[config.mk]
export PLATFORM = asap7
export DESIGN_NAME = integrator_sample_frontend
export DESIGN_NICKNAME = d
export VERILOG_FILES = /design/src/rtl/integrator_sample_frontend.sv
export SDC_FILE = /design/constraint.sdc
export NUM_CORES = 1
export LEC_CHECK = 0
export ABC_AREA = 1
export BUFFER_PORTS_ARGS = -buffer_cell BUFx4_ASAP7_75t_R
export CAP_MARGIN = 20
export CORE_UTILIZATION = 35
export CORNER = BC
export DETAILED_ROUTE_END_ITERATION = 6
export PLACE_DENSITY = 0.67
export SYNTH_ARGS = -nofsm -noshare
export SYNTH_HDL_FRONTEND = slang
export SYNTH_SLANG_ARGS = --single-unit
export TNS_END_PERCENT = 100
[constraint.sdc]
# times in ps, capacitances in fF
create_clock -name clk -period 290 [get_ports clk]
set_clock_uncertainty 15 [all_clocks]
set_input_delay 0 -clock clk [delete_from_list [all_inputs] [get_ports clk]]
set_output_delay 0 -clock clk [all_outputs]
set_load 1 [all_outputs]
[src/rtl/integrator_sample_frontend.sv]
// integrator_sample_frontend
//
// Upstream stage of the integrator peripheral. Collects samples from either the
// external PMOD pins (synchronised, rising-edge detected strobe) or from the
// internal source (CPU register writes and a programmable periodic timer),
// buffers them in a small FIFO and hands them to the integrator core as a
// single-cycle sample_strobe / sample_out pair. Samples that find the FIFO full
// are dropped, counted (saturating) and flagged with a sticky overrun bit.
//
// Ports:
//   clk, rst_n             system clock, asynchronous active-low reset
//   ext_strobe/enable/data external pins (asynchronous to clk)
//   mode_ext               1 = external source, 0 = internal source
//   reg_enable             integrator enable used in internal mode
//   reg_sample, reg_write  internal sample value and its write pulse
//   timer_enable/period    periodic internal sampling, tick every period+1 cycles
//   out_ready              downstream may accept a sample
//   flush                  synchronous clear of FIFO and prescaler
//   clear_flags            clears overrun and drop_count
//   sample_strobe/out      one-cycle sample valid and its data
//   enable_out             registered integrator enable
//   fifo_level             current FIFO occupancy
//   overrun, drop_count    sticky drop flag and saturating drop counter

module integrator_sample_frontend #(
    parameter int IN_W        = 8,
    parameter int FIFO_DEPTH  = 4,
    parameter int SYNC_STAGES = 2
) (
    input  logic                          clk,
    input  logic                          rst_n,
    input  logic                          ext_strobe,
    input  logic                          ext_enable,
    input  logic [5:0]                    ext_data,
    input  logic                          mode_ext,
    input  logic                          reg_enable,
    input  logic [IN_W-1:0]               reg_sample,
    input  logic                          reg_write,
    input  logic                          timer_enable,
    input  logic [7:0]                    timer_period,
    input  logic                          out_ready,
    input  logic                          flush,
    input  logic                          clear_flags,
    output logic                          sample_strobe,
    output logic [IN_W-1:0]               sample_out,
    output logic                          enable_out,
    output logic [$clog2(FIFO_DEPTH):0]   fifo_level,
    output logic                          overrun,
    output logic [7:0]                    drop_count
);

    localparam int PTR_W = $clog2(FIFO_DEPTH);
    localparam int LVL_W = PTR_W + 1;

    logic [SYNC_STAGES-1:0]      strobe_sync_q, strobe_sync_d;
    logic [SYNC_STAGES-1:0]      enable_sync_q, enable_sync_d;
    logic [SYNC_STAGES-1:0][5:0] data_sync_q, data_sync_d;
    logic                        strobe_prev_q, strobe_prev_d;
    logic                        mode_q, mode_d;
    logic [7:0]                  presc_q, presc_d;
    logic [IN_W-1:0]             mem_q [FIFO_DEPTH];
    logic [IN_W-1:0]             mem_d [FIFO_DEPTH];
    logic [PTR_W-1:0]            wr_ptr_q, wr_ptr_d;
    logic [PTR_W-1:0]            rd_ptr_q, rd_ptr_d;
    logic [LVL_W-1:0]            level_q, level_d;
    logic                        sample_strobe_q, sample_strobe_d;
    logic [IN_W-1:0]             sample_out_q, sample_out_d;
    logic                        enable_out_q, enable_out_d;
    logic                        overrun_q, overrun_d;
    logic [7:0]                  drop_count_q, drop_count_d;

    logic            strobe_s, enable_s;
    logic [5:0]      data_s;
    logic            clr, timer_run, tick, push, pop, push_ok, drop, full;
    logic [IN_W-1:0] push_data;

    assign strobe_s = strobe_sync_q[SYNC_STAGES-1];
    assign enable_s = enable_sync_q[SYNC_STAGES-1];
    assign data_s   = data_sync_q[SYNC_STAGES-1];

    always_comb begin
        strobe_sync_d = {strobe_sync_q[SYNC_STAGES-2:0], ext_strobe};
        enable_sync_d = {enable_sync_q[SYNC_STAGES-2:0], ext_enable};
        data_sync_d   = data_sync_q;
        data_sync_d[0] = ext_data;
        for (int i = 1; i < SYNC_STAGES; i++) begin
            data_sync_d[i] = data_sync_q[i-1];
        end

        // Tracking the synced strobe every cycle also covers a mode switch:
        // a strobe already high when entering external mode is not an edge.
        strobe_prev_d = strobe_s;
        mode_d        = mode_ext;

        // A source switch invalidates whatever was queued from the old source.
        clr = flush | (mode_ext != mode_q);

        timer_run = timer_enable & ~mode_ext;
        tick      = timer_run & (presc_q == timer_period);
        if (clr || !timer_run || tick) begin
            presc_d = 8'd0;
        end else begin
            presc_d = presc_q + 8'd1;
        end

        push      = mode_ext ? (strobe_s & ~strobe_prev_q) : (reg_write | tick);
        push_data = mode_ext ? IN_W'(data_s) : reg_sample;

        full    = (level_q == LVL_W'(FIFO_DEPTH));
        pop     = (level_q != '0) & out_ready;
        push_ok = push & ~clr & (~full | pop);
        drop    = push & ~clr & full & ~pop;

        mem_d = mem_q;
        if (push_ok) begin
            mem_d[wr_ptr_q] = push_data;
        end

        if (clr) begin
            wr_ptr_d = '0;
            rd_ptr_d = '0;
            level_d  = '0;
        end else begin
            wr_ptr_d = wr_ptr_q + PTR_W'(push_ok);
            rd_ptr_d = rd_ptr_q + PTR_W'(pop);
            level_d  = level_q + LVL_W'(push_ok) - LVL_W'(pop);
        end

        sample_strobe_d = pop;
        sample_out_d    = pop ? mem_q[rd_ptr_q] : sample_out_q;
        enable_out_d    = mode_ext ? enable_s : reg_enable;

        if (clear_flags) begin
            overrun_d    = drop;
            drop_count_d = {7'd0, drop};
        end else begin
            overrun_d    = overrun_q | drop;
            drop_count_d = (drop && drop_count_q != 8'hFF) ? drop_count_q + 8'd1 : drop_count_q;
        end
    end

    always_ff @(posedge clk or negedge rst_n) begin
        if (!rst_n) begin
            strobe_sync_q   <= '0;
            enable_sync_q   <= '0;
            data_sync_q     <= '0;
            strobe_prev_q   <= 1'b0;
            mode_q          <= 1'b0;
            presc_q         <= 8'd0;
            for (int i = 0; i < FIFO_DEPTH; i++) begin
                mem_q[i] <= '0;
            end
            wr_ptr_q        <= '0;
            rd_ptr_q        <= '0;
            level_q         <= '0;
            sample_strobe_q <= 1'b0;
            sample_out_q    <= '0;
            enable_out_q    <= 1'b0;
            overrun_q       <= 1'b0;
            drop_count_q    <= 8'd0;
        end else begin
            strobe_sync_q   <= strobe_sync_d;
            enable_sync_q   <= enable_sync_d;
            data_sync_q     <= data_sync_d;
            strobe_prev_q   <= strobe_prev_d;
            mode_q          <= mode_d;
            presc_q         <= presc_d;
            mem_q           <= mem_d;
            wr_ptr_q        <= wr_ptr_d;
            rd_ptr_q        <= rd_ptr_d;
            level_q         <= level_d;
            sample_strobe_q <= sample_strobe_d;
            sample_out_q    <= sample_out_d;
            enable_out_q    <= enable_out_d;
            overrun_q       <= overrun_d;
            drop_count_q    <= drop_count_d;
        end
    end

    assign sample_strobe = sample_strobe_q;
    assign sample_out    = sample_out_q;
    assign enable_out    = enable_out_q;
    assign fifo_level    = level_q;
    assign overrun       = overrun_q;
    assign drop_count    = drop_count_q;

endmodule

==> Yosys cells after proc, flatten, opt, wreduce, memory -nomap -nowiden <==
Index checks and enable logic that the tools add are counted.
{ "op_classes": {"n_addsub": 6, "n_mul": 0, "n_div": 0, "order_cmp": 3, "eq_ne": 4, "shifts": 0, "n_mux": 16, "n_bitwise": 19, "n_reduce_logical": 7} }
{ "op_table": {"columns": ["op", "count"], "rows": [
  ["$mux 8", 7],
  ["$bwmux 32", 1],
  ["$add 8x1->8 const B", 2],
  ["$bmux 8 s2", 1],
  ["$demux 8 s2", 1],
  ["$and 1x1->1", 8],
  ["$eq 8x8->1", 1],
  ["$ne 8x8->1 const B", 1],
  ["$ge 3x3->1 const B", 2],
  ["$not 2->3", 2],
  ["$not 1->1", 5],
  ["$add 2x1->2", 2],
  ["$mux 2", 2],
  ["$or 1x1->1", 4],
  ["$add 3x1->3", 1],
  ["$eq 3x3->1 const B", 1],
  ["$lt 3x1->1 const B", 1],
  ["$mux 1", 3],
  ["$mux 3", 1],
  ["$reduce_bool 3->1", 1],
  ["$sub 3x1->3", 1],
  ["$logic_and 1x1->1", 2],
  ["$logic_or 1x1->1", 2],
  ["$reduce_bool 2->1", 1],
  ["other kinds (2)", 2]
]} }
{ "totals": {"reg_bits": 84, "latchBits": 0, "ram_bits": 0, "rom_bits": 0, "input_bits": 33, "out_inout_bits": 22, "wordCells": 74, "memories": 0} }

==> Longest topological paths before layout <==
{ "depth": {"ltp_word": 11, "mapped_depth": 13, "mapped_depth_nobuf": 13} }

==> Worst setup path after synthesis <==
OpenSTA, ideal clock, no wires.
{ "synth_timing": {"path_kind": "reg-to-reg", "from": "register level_q[0], in the netlist fifo_level[0]", "to": "register level_q[2], in the netlist fifo_level[2]", "t_arrival_ps": 259.2, "t_required_ps": 260.1, "path_slack_ps": 0.9, "stages_incl_launch_ff": 12, "path_buffers": 0, "cell_sequence": "DFFASRHQNx1 > INVx1 > OR3x1 > AND2x2 > INVx1 > NOR2x1 > INVx1 > AO21x1 > FAx1 > XOR2x2 > XOR2x2 > NOR2x1"} }
{ "synth_between": {"elab_chain_cells": 7, "elab_cells_between_ends": 9} }
{ "synth_rtl": {"columns": ["item", "line_no", "text"], "rows": [
  ["start: declaration", "65", "logic [LVL_W-1:0] level_q, level_d;"],
  ["start signal: assignment", "171", "level_q <= level_d;"],
  ["$reduce_bool 3->1 or $eq 3x3->1 (tied branches)", "110, 109", null],
  ["$and 1x1->1 or $not 1->1 (tied branches)", "110, 111", null],
  ["$or 1x1->1", "111", "push_ok = push & ~clr & (~full | pop);"],
  ["$and 1x1->1", "111", null],
  ["$add 3x1->3", "126", "level_d = level_q + LVL_W'(push_ok) - LVL_W'(pop);"],
  ["$sub 3x1->3 (*)", "126", null],
  ["$mux 3 (*)", "119", "if (clr) begin"],
  ["via level_d[2]", "65", null]
]} }
Mark *: on every way through the listed nets, which the timed path passes. The rest lies on a longest branch.
A chain may end at the register's enable or synchronous reset.

==> Worst setup path in the final report <==
{ "layout_timing": {"from": "register presc_q[7]", "to": "register level_q[2], in the netlist fifo_level[2]"} }
{ "layout_between": {"elab_chain_cells": 9} }
{ "layout_rtl": {"columns": ["item", "line_no", "text"], "rows": [
  ["start: declaration", "60", "logic [7:0] presc_q, presc_d;"],
  ["start signal: assignment", "167", "presc_q <= presc_d;"],
  ["$eq 8x8->1", "99", "tick = timer_run & (presc_q == timer_period);"],
  ["$and 1x1->1", "99", null],
  ["$or 1x1->1", "106", "push = mode_ext ? (strobe_s & ~strobe_prev_q) : (reg_write | tick);"],
  ["$mux 1", "106", null],
  ["$and 1x1->1 (2 in a row)", "111", null],
  ["$add 3x1->3", "126", null],
  ["$sub 3x1->3", "126", null],
  ["$mux 3", "119", null],
  ["via level_d[2]", "65", null]
]} }
The timed path passes the listed nets, and every way through them passes these cells.

==> flow_metrics.tcl <==
set metrics [dict create \
    grt_setup_unrepaired "no" \
    totalNegativeSetupSlack_ps 0 \
    grt_pass1_vias 4152 \
    dieArea_sq_um 240.1 \
    die_h_um 15.50 \
    synth_top_cell_area_share_pct 49.95 \
    clockBufferDepth 2 \
    viasPerCell 5.728 \
    coreArea_sq_um 177.9 \
    netlist_top_cells_area "DFFASRHQNx1 50%, NAND3x1 9.6%, OAI21x1 9.1%, AO21x1 8.0%, INVx1 4.1%" \
    portBuffers 54 \
    wirelength_mm 1.142 \
    cp_data_arrival_time_ps 299 \
    clk-insertion-delay-late_ps 48 \
    cp.required_ps 309 \
    leakagePower_nw 42.58 \
    finalCritPeriodShare_pct 96.76 \
    antennaDiodeCount 0 \
    place_area_sq_um 75.17 \
    first_iter_violations 90 \
    multi_input_area_sq_um 27.53 \
    dpl.hpwl_um 832.3 \
    period_needed_ps 280.6 \
    finalHoldViolations 0 \
    fmax_mhz 3564 \
    yosys_warnings 1 \
    grt_pass1_wl_mm 1.922 \
    avgRoutedWirePerCell_um 1.533 \
    wl_m3_um 562 \
    layout.nets 678 \
    syn_to_final_growth_pct 31.68 \
    clkPwrFrac_pct 28.9 \
    r2r_setup_slack_ps 9 \
    hold_class "input port to register" \
    antenna_left 0 \
    cts-root-buf "BUFx4" \
    drive_gt1_share_pct 33.08 \
    place_inst 635 \
    drv_cap 0 \
    final_cells 745 \
    start_kind "register" \
    syn_area_sq_um 63.74 \
    netlist_instances 403 \
    htreeDepth 3 \
    ys_seq_area_share_pct 49.95 \
    pwr_density_cell_nw_per_um2 11190 \
    finalMaxSlewViolations 0 \
    pwr-share-comb_pct 24.6 \
    switching_share_pct 29.99 \
    internal-power_uw 657.3 \
    grt_max_degree 85 \
    cts_sinks 84 \
    ios 55 \
    dr.pass1.iters 3 \
    status "finished clean" \
    wl_m2_um 462 \
    rows 49 \
    relSlewSlack_pct 57.10 \
    switching_power_uw 281.6 \
    fill_cells 882 \
    m4_wirelength_um 75 \
    route.vias.total 4267 \
    cp_max_fo 3 \
    pwr-share-seq_pct 46.5 \
    place.gp.congestion 0.5354 \
    numCtsBuffers 9 \
    postLayoutCellArea_sq_um 83.94 \
    synth_top_area_cell "DFFASRHQNx1" \
    avgSynthCellArea_sq_um 0.1582 \
    grt_overflow 0 \
    ys_seq_elements 84 \
    fp.dieW_um 15.50 \
    start_util_pct 35.83 \
    yosysUniqueCellTypes 28 \
    worst_slew_pin_slew_ps 137.3 \
    route.detailed.drc 0 \
    setup_viol 0 \
    critPathKind "register to register" \
    cts_tree "done" \
    clk_pin_slew_ps 18 \
    vdd_drop_max_v 0.003465 \
    grt_usage_pct 6.135 \
    final-seq-area_sq_um 31.84 \
    endpoint_kind "register" \
]
-- critical path, cell delays in order, from the launching register on --
cell and delay (ps):
DFFASRHQNx1 49, XOR2x2 23, NAND3x1 16, NOR3x1 17
OAI21x1 12, AOI21x1 15, NOR2x1 14, INVx1 11
AO21x1 20, FAx1 18, XOR2x2 29, XOR2x2 20
NOR2x1 7
-- placed cells by master (no fill, tap or decap), drive strengths merged --
cell / n
NOR2: 26
AO21: 58
FA: 1
TIEHI: 84
OR4: 2
AND3: 12
AND2: 15
INV: 64
AOI21: 9
OAI21: 50
XOR2: 12
OA21: 4
NAND3: 40
NAND2: 11
DFFASRHQN: 84
NOR3: 1
OR3: 1
BUF: 173
-- cell families after synthesis --
| logic type | count (synthesis) | synth area share [%] |
|---|---|---|
| xor+xnor | 12 | 3.019 |
| flops | 84 | 49.95 |
| fa+ha+maj | 1 | 0.3202 |
| buf+inv | 76 | 6.793 |
| other cells | 1 | 0.06862 |
| compound gates | 121 | 19.40 |
| simple gates | 108 | 20.45 |
-- through the flow --
step           hold slack, ps  power, mW  setup slack [ps]  utilization, %
6_report                2.552     0.9389             9.398           47.18
5_1_grt                 1.166     0.9726             2.045           47.18
4_1_cts                0.7928     0.9453             5.561           46.99
3_5_place_dp           -8.708     0.6509             9.272           42.26
3_3_place_gp           -8.716     0.6473             15.43           42.26
2_1_floorplan          -31.90     0.5711            0.8637               -
-- sequential cells by signal, summed over array words and instances (netlist names) --
name           count
sample_strobe      1
wr_ptr_q           2
overrun            1
strobe_prev_q      1
rd_ptr_q           2
mem_q             32
drop_count         8
mode_q             1
data_sync_d        6
fifo_level         3
data_s             6
enable_out         1
sample_out         8
presc_q            8
strobe_sync_q      2
enable_sync_q      2
-- timing repair --
action | 4_1_cts | 5_1_grt
setup endpoints to repair | 0 | 1
endpoints found under the hold margin | 158 | 0
hold buffers | 92 | 0
setup buffers | 0 | 4
-- final cells by class --
type / instances / area share [%]
tap: 98 / 3.405
inverter: 63 / 3.439
multi-input combinational: 242 / 32.79
timing repair buffer: 160 / 16.14
tie: 84 / 4.377
clock inverter: 1 / 0.08685
sequential: 84 / 37.94
clock buffer: 13 / 1.824
-- metal layers --
layer,vias to the layer above,track usage [%],share of wire (%)
M7,-,0,0
M4,39,1.981,6.6
M1,1706,-,-
M2,2369,13.96,40
M3,153,11.87,49
M6,0,0,0
M5,0,2.328,3.7
-- cell usage after synthesis --
| cell type | count |
|---|---|
| DFFASRHQNx1 | 84 |
| INVx1 | 60 |
| AO21x1 | 58 |
| OAI21x1 | 50 |
| NAND3x1 | 38 |
| NOR2x1 | 23 |
| AND2x2 | 13 |
| AND3x1 | 12 |
| XOR2x2 | 12 |
| NAND2x1 | 11 |
| AOI21x1 | 9 |
| BUFx2 | 9 |
| OA21x2 | 4 |
| NOR2x2 | 3 |
| AND2x4 | 2 |
| BUFx12f | 2 |
| NAND3x2 | 2 |
| BUFx4f | 1 |
| BUFx6f | 1 |
| FAx1 | 1 |
| INVx2 | 1 |
| INVx4 | 1 |
| INVx6 | 1 |
| NOR3x1 | 1 |
| OR3x1 | 1 |
| OR4x1 | 1 |
| OR4x2 | 1 |
| TIEHIx1 | 1 |
-- final timing paths --
check / from / end / cells past startpoint
worst max-delay path: presc_q[7]$_DFF_PN0_ / fifo_level[2]$_DFF_PN0_ / 12
worst min-delay path: reg_sample[3] / mem_q[27]$_DFFE_PN0P_ / 5
worst max register to register: presc_q[7]$_DFF_PN0_ / fifo_level[2]$_DFF_PN0_ / 12
worst min register to register: data_sync_d[9]$_DFF_PN0_ / data_s[3]$_DFF_PN0_ / 1
max in group asynchronous: rst_n / fifo_level[2]$_DFF_PN0_ / 6
min in group asynchronous: rst_n / sample_out[3]$_DFFE_PN0P_ / 6
-- power groups by stage --
stage               logic [mW]  registers (mW)  clock network [mW]
floorplan                0.129           0.442                   0
global placement         0.201           0.446                   0
detailed placement       0.203           0.448                   0
CTS                      0.232           0.437               0.276
global route             0.243           0.440               0.289
finish                   0.231           0.437               0.271
Note: power is estimated with default switching activity, not from simulation.
